This run uses the ASAP7 PDK with modified .lib files. The gates' delay, capacitance and power values were changed, so the results differ from those of the original ASAP7. The other PDK files (.lef, .gds, wire RC) are unchanged.

File: src/rtl/btn_conditioner.sv
// btn_conditioner: synchronises, debounces and edge-detects raw push-button pins,
// producing a stable level plus one-cycle press/release pulses per button.
module btn_conditioner #(
   parameter int NB_BTN          = 4,
   parameter int NB_COUNTER      = 20,
   parameter int DEBOUNCE_CYCLES = 1000000
) (
   input  logic              clock,
   input  logic              i_reset,
   input  logic [NB_BTN-1:0] i_btn,
   output logic [NB_BTN-1:0] o_btn_level,
   output logic [NB_BTN-1:0] o_btn_press,
   output logic [NB_BTN-1:0] o_btn_release,
   output logic              o_any_press
);
   typedef enum logic [1:0] {IDLE_LOW, CHECK_HIGH, IDLE_HIGH, CHECK_LOW} state_t;
   // Acceptance happens on the edge where the counter would reach DEBOUNCE_CYCLES.
   localparam logic [NB_COUNTER-1:0] LAST = NB_COUNTER'(DEBOUNCE_CYCLES - 1);
   localparam logic [NB_COUNTER-1:0] ONE  = NB_COUNTER'(1);
   logic [NB_BTN-1:0] sync1, sync2, press_next, release_next;
   always_ff @(posedge clock) begin
      if (i_reset) begin
         sync1         <= '0;
         sync2         <= '0;
         o_btn_press   <= '0;
         o_btn_release <= '0;
         o_any_press   <= 1'b0;
      end else begin
         sync1         <= i_btn;
         sync2         <= sync1;
         o_btn_press   <= press_next;
         o_btn_release <= release_next;
         o_any_press   <= |press_next;
      end
   end
   for (genvar n = 0; n < NB_BTN; n++) begin : g_btn
      state_t                state, state_next;
      logic [NB_COUNTER-1:0] count, count_next;
      logic                  press_bit, release_bit;
      always_ff @(posedge clock) begin
         if (i_reset) begin
            state <= IDLE_LOW;
            count <= '0;
         end else begin
            state <= state_next;
            count <= count_next;
         end
      end
      always_comb begin
         state_next  = state;
         count_next  = count + ONE;
         press_bit   = 1'b0;
         release_bit = 1'b0;
         case (state)
            IDLE_LOW: begin
               state_next = sync2[n] ? CHECK_HIGH : IDLE_LOW;
               count_next = sync2[n] ? ONE : '0;
            end
            CHECK_HIGH: begin
               if (!sync2[n]) begin
                  state_next = IDLE_LOW;
                  count_next = '0;
               end else if (count == LAST) begin
                  state_next = IDLE_HIGH;
                  count_next = '0;
                  press_bit  = 1'b1;
               end
            end
            IDLE_HIGH: begin
               state_next = sync2[n] ? IDLE_HIGH : CHECK_LOW;
               count_next = sync2[n] ? '0 : ONE;
            end
            CHECK_LOW: begin
               if (sync2[n]) begin
                  state_next = IDLE_HIGH;
                  count_next = '0;
               end else if (count == LAST) begin
                  state_next  = IDLE_LOW;
                  count_next  = '0;
                  release_bit = 1'b1;
               end
            end
            default: begin
               state_next = IDLE_LOW;
               count_next = '0;
            end
         endcase
      end
      assign press_next[n]   = press_bit;
      assign release_next[n] = release_bit;
      assign o_btn_level[n]  = (state == IDLE_HIGH) || (state == CHECK_LOW);
   end
endmodule
File: config.mk
export PLATFORM = asap7
export DESIGN_NAME = btn_conditioner
export DESIGN_NICKNAME = d
export VERILOG_FILES = /design/src/rtl/btn_conditioner.sv
export SDC_FILE = /design/constraint.sdc
export NUM_CORES = 1
export LEC_CHECK = 0
export ABC_AREA = 1
export BUFFER_PORTS_ARGS = -buffer_cell BUFx2_ASAP7_75t_R
export CORE_AREA = 3 3 22 14.7
export CORNER = TC
export DETAILED_ROUTE_END_ITERATION = 8
export DIE_AREA = 0 0 25 17.7
export GPL_ROUTABILITY_DRIVEN = 1
export SETUP_SLACK_MARGIN = 15.0
export SLEW_MARGIN = 20
export SYNTH_ARGS = -nofsm -noshare
export SYNTH_HDL_FRONTEND = slang
export SYNTH_SLANG_ARGS = --single-unit
export TC_NLDM_LIB_FILES = /design/modified/asap7sc7p5t_AO_RVT_TT_nldm_211120.lib /design/modified/asap7sc7p5t_INVBUF_RVT_TT_nldm_220122.lib /design/modified/asap7sc7p5t_OA_RVT_TT_nldm_211120.lib /design/modified/asap7sc7p5t_SIMPLE_RVT_TT_nldm_211120.lib /design/modified/asap7sc7p5t_SEQ_RVT_TT_nldm_220123.lib
File: constraint.sdc
# times in ps, capacitances in fF
create_clock -name clock -period 454 [get_ports clock]
set_clock_uncertainty 20 [all_clocks]
set_input_delay 45.4 -clock clock [delete_from_list [all_inputs] [get_ports clock]]
set_output_delay 45.4 -clock clock [all_outputs]
set_load 10 [all_outputs]
File: asap7_excerpts/config.mk
# Excerpt of asap7/config.mk
# The design's config.mk overrides what is set with ?=.
export DONT_USE_CELLS          = *x1p*_ASAP7* *xp*_ASAP7*
export DONT_USE_CELLS          += SDF* ICG*
export IO_PLACER_H             ?= M4
export IO_PLACER_V             ?= M5
export MIN_ROUTING_LAYER       ?= M2
export MIN_CLK_ROUTING_LAYER   ?= M4
export MAX_ROUTING_LAYER       ?= M7
File: asap7_excerpts/tech.lef
# Excerpt of asap7/lef/asap7_tech_1x_201209.lef
LAYER M2
  TYPE ROUTING ;
  DIRECTION HORIZONTAL ;
  WIDTH 0.018 ;
  PITCH 0.045 0.036 ;
END M2
LAYER M3
  TYPE ROUTING ;
  DIRECTION VERTICAL ;
  PITCH 0.036 ;
  WIDTH 0.018 ;
END M3
LAYER M4
  TYPE ROUTING ;
  DIRECTION HORIZONTAL ;
  PITCH 0.048 ;
  WIDTH 0.024 ;
END M4
LAYER M5
  TYPE ROUTING ;
  DIRECTION VERTICAL ;
  PITCH 0.048 ;
  WIDTH 0.024 ;
END M5
LAYER M6
  TYPE ROUTING ;
  DIRECTION HORIZONTAL ;
  PITCH 0.064 ;
  WIDTH 0.032 ;
END M6
LAYER M7
  TYPE ROUTING ;
  DIRECTION VERTICAL ;
  PITCH 0.064 ;
  WIDTH 0.032 ;
  TYPE ROUTING ;
  DIRECTION VERTICAL ;
END M7
# Excerpt of asap7/lef/asap7sc7p5t_28_R_1x_220121a.lef
SITE asap7sc7p5t
  CLASS CORE ;
  SIZE 0.054 BY 0.270 ;
END asap7sc7p5t
File: asap7_excerpts/setRC.tcl
# Excerpt of asap7/setRC.tcl
# kohm/um and fF/um, for estimates until the routed wires are extracted.
set_layer_rc -layer M2 -resistance 4.62311E-02 -capacitance 1.84542E-01
set_layer_rc -layer M3 -resistance 3.63251E-02 -capacitance 1.53955E-01
set_layer_rc -layer M4 -resistance 2.03083E-02 -capacitance 1.89434E-01
set_layer_rc -layer M5 -resistance 1.93005E-02 -capacitance 1.71593E-01
set_layer_rc -layer M6 -resistance 1.18619E-02 -capacitance 1.76146E-01
set_layer_rc -layer M7 -resistance 1.25311E-02 -capacitance 1.47030E-01
set_wire_rc -signal -resistance 3.23151E-02 -capacitance 1.73323E-01
set_wire_rc -clock -resistance 5.13971E-02 -capacitance 1.44549E-01
File: asap7_excerpts/modified/cells.lib
/* Modified .lib (not the original ASAP7 values) */
/* An excerpt, not the whole library; the values are the modified ones that the flow read. It holds,
   for a selection of cell families, the type with the most instances after synthesis (run 1). It
   also covers part of the worst setup path after synthesis (run 1). Delay tables are given for some
   arcs of that path, cut to the rows and columns near its slews and loads. The other tables are
   samples, cut to their first index points. All files have the units and conditions of the first.
   Other cells, attributes and tables are omitted. */
/* /design/modified/asap7sc7p5t_AO_RVT_TT_nldm_211120.lib (modified) */
library (asap7sc7p5t_AO_RVT_TT_nldm_211120) {
  delay_model : table_lookup;
  capacitive_load_unit (1,ff);
  leakage_power_unit : "1pW";
  time_unit : "1ps";
  voltage_unit : "1V";
  input_threshold_pct_fall : 50;
  input_threshold_pct_rise : 50;
  nom_voltage : 0.7;
  output_threshold_pct_fall : 50;
  output_threshold_pct_rise : 50;
  slew_lower_threshold_pct_fall : 10;
  slew_lower_threshold_pct_rise : 10;
  slew_upper_threshold_pct_fall : 90;
  slew_upper_threshold_pct_rise : 90;
  lu_table_template (delay_template_7x7_x1) {
    variable_1 : input_net_transition;
    variable_2 : total_output_net_capacitance;
  }
  cell (AO21x1_ASAP7_75t_R) {
    area : 0.08748;
    leakage_power () {
      value : 109.2;
    }
    pin (Y) {
      direction : output;
      function : "(A1 * A2) + (B)";
      timing () {
        related_pin : "A1";
        timing_sense : positive_unate;
        timing_type : combinational;
        cell_rise (delay_template_7x7_x1) {
          index_1 ("5, 10");
          index_2 ("0.72, 1.44");
          values ( \
            "25.0745, 29.9959", \
            "26.7406, 31.6597" \
          );
        }
      }
    }
    pin (A1) {
      direction : input;
      capacitance : 0.706152;
    }
    pin (A2) {
      direction : input;
      capacitance : 0.723925;
    }
    pin (B) {
      direction : input;
      capacitance : 0.724836;
    }
  }
}
/* /design/modified/asap7sc7p5t_INVBUF_RVT_TT_nldm_220122.lib (modified) */
library (asap7sc7p5t_INVBUF_RVT_TT_nldm_211120) {
  lu_table_template (delay_template_7x7_x1) {
    variable_1 : input_net_transition;
    variable_2 : total_output_net_capacitance;
  }
  cell (BUFx12f_ASAP7_75t_R) {
    area : 0.26244;
    pin (Y) {
      direction : output;
      function : "A";
      timing () {
        related_pin : "A";
        timing_sense : positive_unate;
        timing_type : combinational;
        cell_fall (delay_template_7x7_x1) {
          index_1 ("10, 20, 40");
          index_2 ("11.52, 23.04, 46.08");
          values ( \
            "30.9373, 36.9124, 47.4631", \
            "36.2109, 42.1446, 52.7014", \
            "45.3376, 51.4353, 62.0971" \
          );
        }
      }
    }
    pin (A) {
      direction : input;
      capacitance : 2.88174;
    }
  }
  cell (BUFx2_ASAP7_75t_R) {
    area : 0.0729;
    leakage_power () {
      value : 139.155;
    }
    pin (Y) {
      direction : output;
      function : "A";
    }
    pin (A) {
      direction : input;
      capacitance : 0.657163;
    }
  }
  cell (INVx1_ASAP7_75t_R) {
    area : 0.04374;
    leakage_power () {
      value : 90.5511;
    }
    pin (Y) {
      direction : output;
      function : "!A";
    }
    pin (A) {
      direction : input;
      capacitance : 0.632327;
    }
  }
  cell (INVx4_ASAP7_75t_R) {
    area : 0.08748;
    pin (Y) {
      direction : output;
      function : "!A";
      timing () {
        related_pin : "A";
        timing_sense : negative_unate;
        timing_type : combinational;
        cell_fall (delay_template_7x7_x1) {
          index_1 ("40, 80");
          index_2 ("2.88, 5.76");
          values ( \
            "16.367, 22.4525", \
            "21.3065, 29.7296" \
          );
        }
      }
    }
    pin (A) {
      direction : input;
      capacitance : 2.38318;
    }
  }
  cell (INVx8_ASAP7_75t_R) {
    area : 0.1458;
    pin (Y) {
      direction : output;
      function : "!A";
      timing () {
        related_pin : "A";
        timing_sense : negative_unate;
        timing_type : combinational;
        cell_fall (delay_template_7x7_x1) {
          index_1 ("40, 80, 160");
          index_2 ("5.76, 11.52");
          values ( \
            "16.7388, 22.7897", \
            "21.7302, 30.1776", \
            "28.0383, 39.3976" \
          );
        }
      }
    }
    pin (A) {
      direction : input;
      capacitance : 4.70278;
    }
  }
}
/* /design/modified/asap7sc7p5t_OA_RVT_TT_nldm_211120.lib (modified) */
library (asap7sc7p5t_OA_RVT_TT_nldm_211120) {
  lu_table_template (delay_template_7x7_x1) {
    variable_1 : input_net_transition;
    variable_2 : total_output_net_capacitance;
  }
  cell (OA21x2_ASAP7_75t_R) {
    area : 0.10206;
    leakage_power () {
      value : 284.515;
    }
    pin (Y) {
      direction : output;
      function : "(A1 * B) + (A2 * B)";
    }
    pin (A1) {
      direction : input;
      capacitance : 0.460388;
    }
    pin (A2) {
      direction : input;
      capacitance : 0.48546;
    }
    pin (B) {
      direction : input;
      capacitance : 0.475303;
    }
  }
  cell (OAI21x1_ASAP7_75t_R) {
    area : 0.11664;
    pin (Y) {
      direction : output;
      function : "(!A1 * !A2) + (!B)";
      timing () {
        related_pin : "A2";
        timing_sense : negative_unate;
        timing_type : combinational;
        cell_fall (delay_template_7x7_x1) {
          index_1 ("20, 40");
          index_2 ("2.88, 5.76, 11.52");
          values ( \
            "20.7088, 30.223, 49.2577", \
            "25.4916, 35.8447, 54.8163" \
          );
        }
      }
    }
    pin (A1) {
      direction : input;
      capacitance : 0.923292;
    }
    pin (A2) {
      direction : input;
      capacitance : 0.790573;
    }
    pin (B) {
      direction : input;
      capacitance : 1.03807;
    }
  }
}
/* /design/modified/asap7sc7p5t_SIMPLE_RVT_TT_nldm_211120.lib (modified) */
library (asap7sc7p5t_SIMPLE_RVT_TT_nldm_211120) {
  lu_table_template (delay_template_7x7_x1) {
    variable_1 : input_net_transition;
    variable_2 : total_output_net_capacitance;
  }
  power_lut_template (power_template_7x7_x1) {
    variable_1 : input_transition_time;
    variable_2 : total_output_net_capacitance;
  }
  cell (AND2x2_ASAP7_75t_R) {
    area : 0.08748;
    leakage_power () {
      value : 134.807;
    }
    pin (Y) {
      direction : output;
      function : "(A * B)";
      timing () {
        related_pin : "A";
        timing_sense : positive_unate;
        timing_type : combinational;
        cell_rise (delay_template_7x7_x1) {
          index_1 ("5, 10");
          index_2 ("1.44, 2.88");
          values ( \
            "33.7492, 39.9725", \
            "35.8529, 42.0574" \
          );
        }
      }
    }
    pin (A) {
      direction : input;
      capacitance : 0.594491;
    }
    pin (B) {
      direction : input;
      capacitance : 0.647376;
    }
  }
  cell (NAND2x1_ASAP7_75t_R) {
    area : 0.08748;
    leakage_power () {
      value : 159.662;
    }
    pin (Y) {
      direction : output;
      function : "(!A) + (!B)";
      internal_power () {
        related_pin : "B";
        rise_power (power_template_7x7_x1) {
          index_1 ("5, 10, 20");
          index_2 ("0.72, 1.44, 2.88");
          values ( \
            "0.153177, 0.15927, 0.164205", \
            "0.147151, 0.151925, 0.157447", \
            "0.14119, 0.144822, 0.150324" \
          );
        }
      }
    }
    pin (A) {
      direction : input;
      capacitance : 0.960478;
    }
    pin (B) {
      direction : input;
      capacitance : 0.960621;
    }
  }
  cell (NAND2x2_ASAP7_75t_R) {
    area : 0.1458;
    pin (Y) {
      direction : output;
      function : "(!A) + (!B)";
      timing () {
        related_pin : "A";
        timing_sense : negative_unate;
        timing_type : combinational;
        cell_rise (delay_template_7x7_x1) {
          index_1 ("20, 40");
          index_2 ("5.76, 11.52");
          values ( \
            "31.8967, 46.8618", \
            "41.7119, 56.8344" \
          );
        }
      }
    }
    pin (A) {
      direction : input;
      capacitance : 1.86439;
    }
    pin (B) {
      direction : input;
      capacitance : 1.97833;
    }
  }
  cell (NOR2x1_ASAP7_75t_R) {
    area : 0.08748;
    leakage_power () {
      value : 105.861;
    }
    pin (Y) {
      direction : output;
      function : "(!A * !B)";
      internal_power () {
        related_pin : "B";
        rise_power (power_template_7x7_x1) {
          index_1 ("5, 10, 20");
          index_2 ("0.72, 1.44, 2.88");
          values ( \
            "0.212115, 0.216272, 0.21926", \
            "0.205391, 0.211787, 0.213561", \
            "0.200773, 0.204182, 0.207968" \
          );
        }
      }
    }
    pin (A) {
      direction : input;
      capacitance : 0.881197;
    }
    pin (B) {
      direction : input;
      capacitance : 0.895118;
    }
  }
  cell (NOR2x2_ASAP7_75t_R) {
    area : 0.1458;
    pin (Y) {
      direction : output;
      function : "(!A * !B)";
      timing () {
        related_pin : "B";
        timing_sense : negative_unate;
        timing_type : combinational;
        cell_rise (delay_template_7x7_x1) {
          index_1 ("20, 40");
          index_2 ("1.44, 2.88, 5.76, 11.52");
          values ( \
            "13.671, 17.611, 23.9665, 36.4731", \
            "17.405, 22.5453, 30.7439, 43.6013" \
          );
        }
      }
    }
    pin (A) {
      direction : input;
      capacitance : 1.6991;
    }
    pin (B) {
      direction : input;
      capacitance : 1.80473;
    }
  }
  cell (OR3x1_ASAP7_75t_R) {
    area : 0.08748;
    leakage_power () {
      value : 133.362;
    }
    pin (Y) {
      direction : output;
      function : "(A) + (B) + (C)";
      timing () {
        related_pin : "A";
        timing_sense : positive_unate;
        timing_type : combinational;
        cell_rise (delay_template_7x7_x1) {
          index_1 ("5, 10, 20");
          index_2 ("0.72, 1.44, 2.88");
          values ( \
            "13.0386, 16.0377, 21.7371", \
            "14.6808, 17.6742, 23.3826", \
            "17.4983, 20.499, 26.2136" \
          );
        }
      }
    }
    pin (A) {
      direction : input;
      capacitance : 0.680235;
    }
    pin (B) {
      direction : input;
      capacitance : 0.636021;
    }
    pin (C) {
      direction : input;
      capacitance : 0.63635;
    }
  }
  cell (XOR2x2_ASAP7_75t_R) {
    area : 0.16038;
    leakage_power () {
      value : 222.544;
    }
    pin (Y) {
      direction : output;
      function : "(A * !B) + (!A * B)";
      timing () {
        related_pin : "A";
        timing_sense : positive_unate;
        timing_type : combinational;
        when : "!B";
        cell_rise (delay_template_7x7_x1) {
          index_1 ("5, 10");
          index_2 ("1.44, 2.88");
          values ( \
            "26.4289, 30.9112", \
            "27.813, 32.2921" \
          );
        }
      }
    }
    pin (A) {
      direction : input;
      capacitance : 0.95767;
    }
    pin (B) {
      direction : input;
      capacitance : 1.01091;
    }
  }
}
/* /design/modified/asap7sc7p5t_SEQ_RVT_TT_nldm_220123.lib (modified) */
library (asap7sc7p5t_SEQ_RVT_TT_nldm_220123) {
  lu_table_template (delay_template_7x7) {
    variable_1 : input_net_transition;
    variable_2 : total_output_net_capacitance;
  }
  power_lut_template (passive_power_template_7x1) {
    variable_1 : input_transition_time;
  }
  cell (DFFHQNx1_ASAP7_75t_R) {
    area : 0.2916;
    leakage_power () {
      value : 381.363;
    }
    pin (QN) {
      direction : output;
      function : "IQN";
      timing () {
        related_pin : "CLK";
        timing_sense : non_unate;
        timing_type : rising_edge;
        cell_rise (delay_template_7x7) {
          index_1 ("5, 10, 20");
          index_2 ("2.88, 5.76, 11.52");
          values ( \
            "90.7362, 110.964, 146.889", \
            "93.3703, 113.595, 149.52", \
            "98.3236, 118.55, 154.475" \
          );
        }
      }
    }
    pin (CLK) {
      direction : input;
      capacitance : 0.498473;
      internal_power () {
        when : "(!D * !QN)";
        fall_power (passive_power_template_7x1) {
          index_1 ("5, 10");
          values ( \
            "0.84354, 0.838495" \
          );
        }
      }
    }
    pin (D) {
      direction : input;
      capacitance : 0.586763;
    }
    ff (IQN,IQNN) {
      clocked_on : "CLK";
      next_state : "!D";
    }
  }
}
(results with the modified .lib)
* Cells and area after synthesis (run 1), for the excerpt's cell types
** Instances and area
- NOR2x1 :: count 126, area of all instances 11.022 sq um
- DFFHQNx1 :: count 105, area of all instances 30.618 sq um
- NAND2x1 :: count 74, area of all instances 6.474 sq um
- INVx1 :: count 64, area of all instances 2.799 sq um
- XOR2x2 :: count 28, area of all instances 4.491 sq um
- OR3x1 :: count 28, area of all instances 2.449 sq um
- NOR2x2 :: count 26, area of all instances 3.791 sq um
- OA21x2 :: count 22, area of all instances 2.245 sq um
- OAI21x1 :: count 17, area of all instances 1.983 sq um
- AND2x2 :: count 14, area of all instances 1.225 sq um
- AO21x1 :: count 9, area of all instances 0.787 sq um
- NAND2x2 :: count 6, area of all instances 0.875 sq um
- BUFx2 :: count 6, area of all instances 0.437 sq um
- BUFx12f :: count 3, area of all instances 0.787 sq um
- INVx4 :: count 3, area of all instances 0.262 sq um
- INVx8 :: count 1, area of all instances 0.146 sq um
- other types (12) :: count 111, area of all instances 15.294 sq um
- all cells :: count 643, area of all instances 85.687 sq um

* Cell delays on the worst setup path before layout (run 1)
OpenSTA, ideal clock, no wires.
** Start of the path
- Path type :: flip-flop to flip-flop
- Launch clock arrival :: 0.0 ps
** Arc by arc
- DFFHQNx1 :: arc CLK->QN, edge in and out rise->rise, slew at the input 0.0 ps, fanout 4, output load 3.96 fF, arc delay 95.7 ps, arrival at the output 95.7 ps
- NOR2x2 :: arc A->Y, edge in and out rise->fall, slew at the input 69.9 ps, fanout 2, output load 2.75 fF, arc delay 29.7 ps, arrival at the output 125.4 ps
- NAND2x2 :: arc A->Y, edge in and out fall->rise, slew at the input 30.6 ps, fanout 6, output load 6.79 fF, arc delay 39.8 ps, arrival at the output 165.1 ps
- INVx4 :: arc A->Y, edge in and out rise->fall, slew at the input 51.6 ps, fanout 2, output load 3.33 fF, arc delay 18.9 ps, arrival at the output 184.0 ps
- NAND3x2 :: arc B->Y, edge in and out fall->rise, slew at the input 21.2 ps, fanout 2, output load 1.95 fF, arc delay 25.0 ps, arrival at the output 209.1 ps
- OAI21x1 :: arc A2->Y, edge in and out rise->fall, slew at the input 33.6 ps, fanout 3, output load 3.48 fF, arc delay 26.1 ps, arrival at the output 235.1 ps
- NOR2x2 :: arc B->Y, edge in and out fall->rise, slew at the input 34.2 ps, fanout 3, output load 6.70 fF, arc delay 30.9 ps, arrival at the output 266.0 ps
- INVx8 :: arc A->Y, edge in and out rise->fall, slew at the input 41.6 ps, fanout 8, output load 10.69 fF, arc delay 22.2 ps, arrival at the output 288.2 ps
- BUFx12f :: arc A->Y, edge in and out fall->fall, slew at the input 24.8 ps, fanout 10, output load 17.98 fF, arc delay 41.7 ps, arrival at the output 329.9 ps
- NOR2x2 :: arc B->Y, edge in and out fall->rise, slew at the input 25.0 ps, fanout 1, output load 0.59 fF, arc delay 12.1 ps, arrival at the output 342.0 ps
** At the end point
- Data arrival time :: 342.0 ps
- Data required time :: 402.7 ps
- Setup slack :: 60.7 ps

(results with the modified .lib)
==> results.yml, run 1 <==
status:
  status: "completed"
drt:
  drcViolationCount: 0
  dr_wl_m4_um: 67
  wl_per_cell_um: 1.691
  wl_m2_um: 608
  wl_m3_um: 599
  vias_per_cell: 6.291
  wirelength_um: 1300
  drtPass1Iterations: 4
  vias: 4838
  first_iter_violations: 68
  ant_nets: 0
timing:
  max_freq_mhz: 2398
  rsz0062_at_grt: "no"
  final.setup.worst_slack_ps: 36.96
  relSlewSlack_pct: 47.60
  worstMarginPinSlew_ps: 167.7
  layout_min_cycle_time_ps: 417.0
  finalCritPeriodShare_pct: 91.86
  tns_ps: 0
  hold_violations: 0
  drv_slew: 0
  finalSetupViolations: 0
final_layout:
  final_cells: 769
  final_cell_mix: "NOR2x1, DFFHQNx1, NAND2x1"
  layout_commonest_cell: "NOR2x1"
  fin_nets: 687
  antenna_cells: 0
  drive_gt1_share_pct: 28.76
  syn2layout_area_growth_pct: 6.687
clocking:
  cts_tree: "done"
  root_buffer: "BUFx4"
  clock_path_buffers: 2
  h-tree-depth: 3
  path_clk_slew_ps: 49
  cts_num_sinks: 105
  numCtsBuffers: 9
  clk_latency_ps: 114
  ctsResizeCount: 0
worst_setup_path:
  slowest_stage: "DFFHQNx1"
  path_max_fanout: 6
  critical_path.max_stage_delay_ps: 119
  required_ps: 525
  r2r_slack_ps: 37
  reg2reg_to: "g_btn[0].count[16]"
  crit_chain: "NOR2x1 -> NAND2x2 -> NOR2x2 -> NAND3x1 -> NOR2x1 -> XOR2x2 -> NOR2x1"
  cp-start-kind: "register"
  crit_start: "g_btn[0].count[0]"
  worstSetupPathType: "register to register"
  crit_arrival_ps: 489
  crit_top_cell: "NOR2x1"
  rr_startpoint: "g_btn[0].count[0]"
  rr_worst_depth: 7
  cp-end-kind: "register"
logic_synthesis:
  synth-seq-cells: 105
  yosysSeqAreaShare_pct: 35.73
  synthFlopType: "DFFHQNx1"
  synth_cell_types: 28
  syn_inst: 643
  yosys_warnings: 1
  syn_nets: 649
  synthArstFlopShare_pct: 0
  synth.avg_cell_area_um2: 0.1333
  syn_area_um2: 85.69
hold_path:
  holdPathStages: 4
  holdCritPathClass: "input pin to register"
  hold_start: "i_reset"
  min_to: "sync2[2]"
die:
  core-area_um2: 214.9
  fp.dieH_um: 17.70
  initial_core_util_pct: 39.87
  die_w_um: 25
  die_area_um2: 442.5
  ios: 19
  std_cell_rows: 42
grt:
  grt_pass1_wl_um: 2164
  grt_pass1_vias: 4587
  track_usage_pct: 3.692
  overflow: 0
  grt_max_degree: 20
power:
  ir_drop_uv: 2089
  p_per_area_mw_per_mm2: 6398
  leakagePower_nw: 108.2
place:
  dp_slack_ps: 45.74
  dp_hpwl_um: 1004
  place.gp.congestion: 0.5414
  placed_cells: 739
  portBuffers: 18
flow_run:
  maxCapViolCount: 0
## logic make-up after synthesis
group / synth area share, %
simple gates: 42.66
flops: 35.73
buf+inv: 6.058
compound gates: 6.568
xor+xnor: 8.984
## how the worst max path moves through the flow
stage / end / slack, ps
6_report: g_btn[0].count[16] / 37
5_1_grt: g_btn[1].count[16] / 16
4_1_cts: g_btn[1].count[16] / 36
3_5_place_dp: g_btn[1].count[16] / 46
3_3_place_gp: g_btn[1].count[16] / 56
2_1_floorplan: g_btn[1].count[10] / 61
## layout make-up
cell class / instances / area [um2]
clock buffer: 10 / 1.123
fill: 1017 / 123.5
sequential: 105 / 30.62
timing repair buffer: 39 / 2.945
inverter: 73 / 3.528
multi-input combinational: 453 / 49.88
tap: 84 / 2.449
clock inverter: 5 / 0.8748
## through the flow
stage / utilization, % / hold WS [ps] / total power [W] / cell area (um2)
after floorplan: - / 41.05 / 0.0004276 / 85.69
after global placement: 41.09 / 51.55 / 0.0004288 / 88.31
after detailed placement: 41.09 / 52.15 / 0.0004289 / 88.31
after CTS: 42.49 / 4.155 / 0.0005899 / 91.33
after global routing: 42.53 / 4.358 / 0.0005988 / 91.42
final: 42.53 / 9.556 / 0.0005849 / 91.42
## cell usage after synthesis, types with 4 or more instances
| master | number | area, um2 |
|---|---|---|
| AND2x2 | 14 | 1.225 |
| OR3x1 | 28 | 2.449 |
| OAI21x1 | 17 | 1.983 |
| NAND2x2 | 6 | 0.8748 |
| OR4x1 | 14 | 1.429 |
| BUFx2 | 6 | 0.4374 |
| NOR3x1 | 38 | 6.094 |
| NAND2x1 | 74 | 6.474 |
| DFFHQNx1 | 105 | 30.62 |
| AOI21x1 | 4 | 0.4666 |
| INVx1 | 64 | 2.799 |
| NOR2x1 | 126 | 11.02 |
| OR2x2 | 17 | 1.487 |
| NOR2x2 | 26 | 3.791 |
| XOR2x2 | 28 | 4.491 |
| AO21x1 | 9 | 0.7873 |
| NAND3x1 | 7 | 1.123 |
| OA21x2 | 22 | 2.245 |
| XNOR2x2 | 20 | 3.208 |
## layer usage
layer  vias up  part of all wire, %  global-route usage, %
M4          24                  5.2                  1.401
M2        2615                   47                  9.090
M1        2078                    -                      -
M3         121                   46                  6.669
M6           0                    0                      0
M7           -                    0                      0
M5           0                  1.8                 0.8157
## worst max-delay path, delay by kind of cell, from the launching register on
kind	cells	cell delay, ps
xor+xnor	1	43
flops	1	119
simple gates	6	210
## registers in the layout (all words and copies together), names as in the netlist
register / cells
g_btn.count: 80
g_btn.state: 8
o_btn_press: 4
o_btn_release: 4
sync1: 4
sync2: 4
o_any_press: 1
## report_power, final
part / switching, W / leakage (nW) / total (W) / internal (W)
clock network: 0.0000996 / 2.36 / 0.000172 / 0.0000724
logic: 0.00000501 / 67.6 / 0.0000111 / 0.00000601
registers: 0.00000168 / 38.2 / 0.000402 / 0.000400
total: 0.000106 / 108 / 0.000585 / 0.000478
## repair_timing
item	4_1_cts	5_1_grt
hold buffers	14	0
endpoints found under the hold margin	12	0
setup endpoints to repair	0	1
setup buffers	0	1
No activity file was read; power rests on OpenSTA's default activity.
==> inputs of run 2 (changes only) <==
==> constraint.sdc (replaced) <==
# times in ps, capacitances in fF
create_clock -name clock -period 454 [get_ports clock]
set_clock_uncertainty 20 [all_clocks]
set_input_delay 22.7 -clock clock [delete_from_list [all_inputs] [get_ports clock]]
set_output_delay 22.7 -clock clock [all_outputs]
set_load 10 [all_outputs]
(results with the modified .lib)
==> run 2 against run 1 <==
Effect of this change:
- non-clock buffer count is 5 higher
- via count up 1.2%
- die area unchanged
- register-to-register slack got worse by 2 ps
- sequential share of layout area fell by 0.22 points
- hold slack gained 4.0 ps
- first-iteration DRC count grew 7.4%
- core utilization up 0.28 points
- power up 3.0%
- critical path depth unchanged
- critical path type unchanged
- critical endpoint is now g_btn[1].count[16]
==> results.yml, run 2 (synthesis results as in run 1) <==
status:
  status: "completed"
worst_setup_path:
  cp-start-kind: "register"
  rr_worst_depth: 7
  slowest_stage: "DFFHQNx1"
  critical_path.max_stage_delay_ps: 119
  path_max_fanout: 7
  crit_family: "simple AND/OR/NAND/NOR gates"
  reg2reg_to: "g_btn[1].count[16]"
  rr_startpoint: "g_btn[1].count[0]"
  cp-end-kind: "register"
  crit_chain: "NOR2x2 -> NAND2x2 -> NOR3x1 -> NAND2x2 -> NOR2x1 -> XOR2x2 -> NOR2x1"
  r2r_slack_ps: 35
  worstSetupPathType: "register to register"
  crit_buf_inv: 0
  required_ps: 525
  crit_arrival_ps: 490
final_layout:
  syn2layout_area_growth_pct: 7.384
  antenna_cells: 0
  fillCellCount: 1045
  layout_commonest_cell: "NOR2x1"
  fin_nets: 692
  finalInstanceArea_um2: 92.01
  top_regs: "g_btn.count x80, g_btn.state x8"
  drive_gt1_share_pct: 29.52
  final_cell_mix: "NOR2x1, DFFHQNx1, NAND2x1"
  top_register: "g_btn.count"
  final_util_pct: 42.81
  largest_register_ffs: 80
timing:
  finalCritPeriodShare_pct: 92.22
  max_freq_mhz: 2388
  drv_slew: 0
  holdWs_ps: 13.56
  worstMarginPinSlew_ps: 167.7
  final.setup.worst_slack_ps: 35.31
  layout_min_cycle_time_ps: 418.7
  hold_violations: 0
  relSlewSlack_pct: 47.59
  rsz0062_at_grt: "no"
  tns_ps: 0
  finalSetupViolations: 0
hold_path:
  min_to: "sync2[2]"
  hold_start: "i_reset"
  holdCritPathClass: "input pin to register"
  holdPathStages: 5
die:
  die_w_um: 25
  std_cell_rows: 42
  ios: 19
  initial_core_util_pct: 39.87
  fp.dieH_um: 17.70
  core-area_um2: 214.9
  die_area_um2: 442.5
clocking:
  h-tree-depth: 3
  root_buffer: "BUFx4"
  numCtsBuffers: 9
  cts_tree: "done"
  path_clk_slew_ps: 50
  clk_latency_ps: 115
  cts_num_sinks: 105
  clock_path_buffers: 2
  ctsResizeCount: 0
drt:
  vias: 4895
  ant_nets: 0
  wl_m2_um: 618
  drtPass1Iterations: 4
  highest_layer: "M5"
  wl_m3_um: 592
  drcViolationCount: 0
  wl_per_cell_um: 1.679
  dr_wl_m4_um: 67
  vias_per_cell: 6.316
  wirelength_um: 1301
  first_iter_violations: 73
place:
  dpl_cell_area_um2: 88.31
  portBuffers: 18
  place.gp.congestion: 0.5254
  dp_hpwl_um: 990.4
  dp_slack_ps: 45.83
grt:
  grt_pass1_wl_um: 2171
  track_usage_pct: 3.700
  grt_pass1_vias: 4589
  overflow: 0
  grt_max_degree: 20
power:
  ir_drop_uv: 2134
  p_per_area_mw_per_mm2: 6549
  leakagePower_nw: 108.9
flow_run:
  maxCapViolCount: 0
run 2: worst reg2reg max path, delay by kind of cell, from the launching register on:
kind	cells	stage delay, ps
flops	1	119
simple gates	6	213
xor+xnor	1	44
run 2: power breakdown:
group	switching (W)	internal [W]	total (W)	leakage, nW
Clock	0.000104	0.0000845	0.000189	2.83
Sequential	0.00000170	0.000400	0.000402	38.2
Combinational	0.00000519	0.00000676	0.0000120	67.8
Total	0.000111	0.000491	0.000603	109
run 2: worst max-delay path by stage:
stage	startpoint	endpoint	slack, ps	depth (start not counted)
after floorplan	g_btn[1].count[0]	g_btn[1].count[10]	61	9
after global placement	g_btn[1].count[0]	g_btn[1].count[16]	55	7
after detailed placement	g_btn[1].count[0]	g_btn[1].count[16]	46	7
after CTS	g_btn[1].count[0]	g_btn[1].count[16]	35	7
after global routing	g_btn[1].count[0]	g_btn[1].count[16]	18	7
final	g_btn[1].count[0]	g_btn[1].count[16]	35	7
run 2: per-layer routing:
layer  track usage (%)  up-vias
M1                   -     2088
M2               9.200     2641
M3               6.583      140
M4               1.428       26
M5              0.8334        0
M6                   0        0
M7                   0        -
run 2: through the flow:
stage / instances / power [W]
floorplan: 643 / 0.0004276
global placement: 739 / 0.0004288
CTS: 775 / 0.0006072
global route: 775 / 0.0006164
finish: 775 / 0.0006026
detailed placement: 739 / 0.0004289
run 2: layout make-up:
class,instances,area [um2],share of cell area [%]
Inverter,73,3.528,3.835
Sequential cell,105,30.62,33.28
Timing Repair Buffer,44,3.295,3.581
Clock inverter,5,0.9477,1.030
Tap cell,84,2.449,2.662
Multi-Input combinational cell,453,49.88,54.21
Clock buffer,11,1.298,1.410
run 2: repair_timing:
action                                  4_1_cts  5_1_grt
endpoints found under the hold margin        18        0
endpoints found under the setup margin        0        0
hold buffers                                 20        0
setup buffers                                 0        0
==> inputs of run 3 (changes only) <==
--- a/config.mk
+++ b/config.mk
@@ -7,10 +7,11 @@
 export LEC_CHECK = 0
 export ABC_AREA = 1
 export BUFFER_PORTS_ARGS = -buffer_cell BUFx2_ASAP7_75t_R
-export CORE_AREA = 3 3 22 14.7
+export CORE_AREA = 1.5 1.5 20.5 13.2
 export CORNER = TC
+export CTS_BUF_LIST = BUFx4_ASAP7_75t_R BUFx8_ASAP7_75t_R
 export DETAILED_ROUTE_END_ITERATION = 8
-export DIE_AREA = 0 0 25 17.7
+export DIE_AREA = 0 0 22 14.7
 export GPL_ROUTABILITY_DRIVEN = 1
 export SETUP_SLACK_MARGIN = 15.0
 export SLEW_MARGIN = 20
(results with the modified .lib)
==> run 3 against run 2 <==
Effect of this change:
- flip-flop and latch count is the same
- register-to-register slack gained 4 ps
- cell count shrank 0.26%
==> results.yml, run 3 (synthesis results as in run 1) <==
drt:
  highest_layer: "M5"
  vias_per_cell: 6.228
  first_iter_violations: 91
  wl_m2_um: 629
  ant_nets: 0
  dr_wl_m4_um: 56
  drcViolationCount: 0
  wirelength_um: 1243
  wl_per_cell_um: 1.608
  drtPass1Iterations: 3
  wl_m3_um: 534
  vias: 4814
clocking:
  path_clk_slew_ps: 55
  cts_num_sinks: 105
  h-tree-depth: 3
  ctsResizeCount: 0
  clk_latency_ps: 117
  clock_path_buffers: 2
  numCtsBuffers: 9
  root_buffer: "BUFx4"
  cts_tree: "done"
power:
  ir_drop_uv: 2358
  p_per_area_mw_per_mm2: 6457
  combPwrFrac_pct: 2.0
  p_sw_w: 0.0001209
  p_int_w: 0.0004724
  p_clk_share_pct: 30.2
  p_sw_share_pct: 20.37
  seq_power_share_pct: 67.8
  leakagePower_nw: 108.8
worst_setup_path:
  path_max_fanout: 6
  cp-start-kind: "register"
  crit_arrival_ps: 487
  worstSetupPathType: "register to register"
  cp-end-kind: "register"
  required_ps: 527
timing:
  tns_ps: 0
  rsz0062_at_grt: "no"
  drv_slew: 0
  finalCritPeriodShare_pct: 91.31
  hold_violations: 0
  finalSetupViolations: 0
  max_freq_mhz: 2412
  layout_min_cycle_time_ps: 414.5
  worstMarginPinSlew_ps: 169.5
  relSlewSlack_pct: 47.02
final_layout:
  layout_commonest_cell: "NOR2x1"
  fin_nets: 690
  largest_register_ffs: 80
  finalInstanceArea_um2: 91.90
  top_regs: "g_btn.count x80, g_btn.state x8"
  top_register: "g_btn.count"
  final_cell_mix: "NOR2x1, DFFHQNx1, NAND2x1"
  antenna_cells: 0
  drive_gt1_share_pct: 29.32
  syn2layout_area_growth_pct: 7.248
die:
  die_area_um2: 323.4
  initial_core_util_pct: 39.87
  ios: 19
  core-area_um2: 214.9
  die_w_um: 22
  fp.dieH_um: 14.70
  std_cell_rows: 42
grt:
  grt_max_degree: 21
  grt_pass1_vias: 4573
  grt_pass1_wl_um: 2094
  track_usage_pct: 4.969
  overflow: 0
status:
  status: "completed"
place:
  portBuffers: 18
  dpl_cell_area_um2: 88.22
  dp_hpwl_um: 932.2
  place.gp.congestion: 0.5325
hold_path:
  holdCritPathClass: "input pin to register"
flow_run:
  maxCapViolCount: 0
[run 3: cell types whose count changed in the layout (fill, tap and decap cells not counted)]
cell	previous run	this run
BUFx10	1	0
BUFx2	38	37
BUFx3	6	5
BUFx8	1	0
CKINVDCx5p33	2	0
CKINVDCx8	0	3
INVx3	3	2
INVx4	3	4
INVx5	0	2
INVx6	2	1
[run 3: metrics by stage]
| stage | instances | power [W] | setup slack [ps] | hold WS (ps) | util [%] |
|---|---|---|---|---|---|
| floorplan | 643 | 0.0004276 | 60.66 | 18.35 | - |
| global placement | 738 | 0.0004290 | 53.02 | 47.16 | 41.05 |
| detailed placement | 738 | 0.0004291 | 45.54 | 47.00 | 41.05 |
| CTS | 773 | 0.0005985 | 39.34 | 5.565 | 42.76 |
| global route | 773 | 0.0006062 | 22.86 | 5.088 | 42.76 |
| finish | 773 | 0.0005934 | 39.47 | 4.341 | 42.76 |
[run 3: what timing repair did]
item	CTS	global route
endpoints found under the hold margin	17	0
setup endpoints to repair	0	0
setup buffers	0	0
hold buffers	19	0
[run 3: path summary, 6_finish.rpt]
kind | from | end | slack, ps | cells after the start
setup / recovery | g_btn[0].count[0] | g_btn[0].count[16] | 39 | 7
hold / removal | i_reset | sync2[3] | 4 | 5
hold reg to reg | sync1[2] | sync2[2] | 42 | 1
setup reg to reg | g_btn[0].count[0] | g_btn[0].count[16] | 39 | 7
[run 3: worst max-delay path, cell delays in order, from the launching register on]
cell,delay (ps)
DFFHQNx1,120
NOR2x1,41
NAND2x2,43
NOR2x2,30
NAND3x1,49
NOR2x1,32
XOR2x2,43
NOR2x1,11
[run 3: routing by layer]
layer  GRT usage, %  vias to the layer above
M7                0                        -
M6                0                        0
M5            1.097                        0
M4            1.871                       25
M3            8.607                      100
M2            12.74                     2605
M1                -                     2084
[run 3: power groups by stage]
| stage | Sequential [W] | Combinational, W | Clock [W] |
|---|---|---|---|
| after floorplan | 0.000421 | 0.00000701 | 0 |
| after global placement | 0.000421 | 0.00000834 | 0 |
| after detailed placement | 0.000421 | 0.00000838 | 0 |
| after CTS | 0.000402 | 0.0000123 | 0.000184 |
| after global routing | 0.000402 | 0.0000128 | 0.000191 |
| final | 0.000402 | 0.0000121 | 0.000179 |
[run 3: area by class of cell]
class	count	area, um2
fill	1047	123.0
sequential	105	30.62
timing repair buffer	42	3.135
multi-input combinational	453	49.88
tap	84	2.449
clock buffer	9	0.9185
clock inverter	7	1.371
inverter	73	3.528
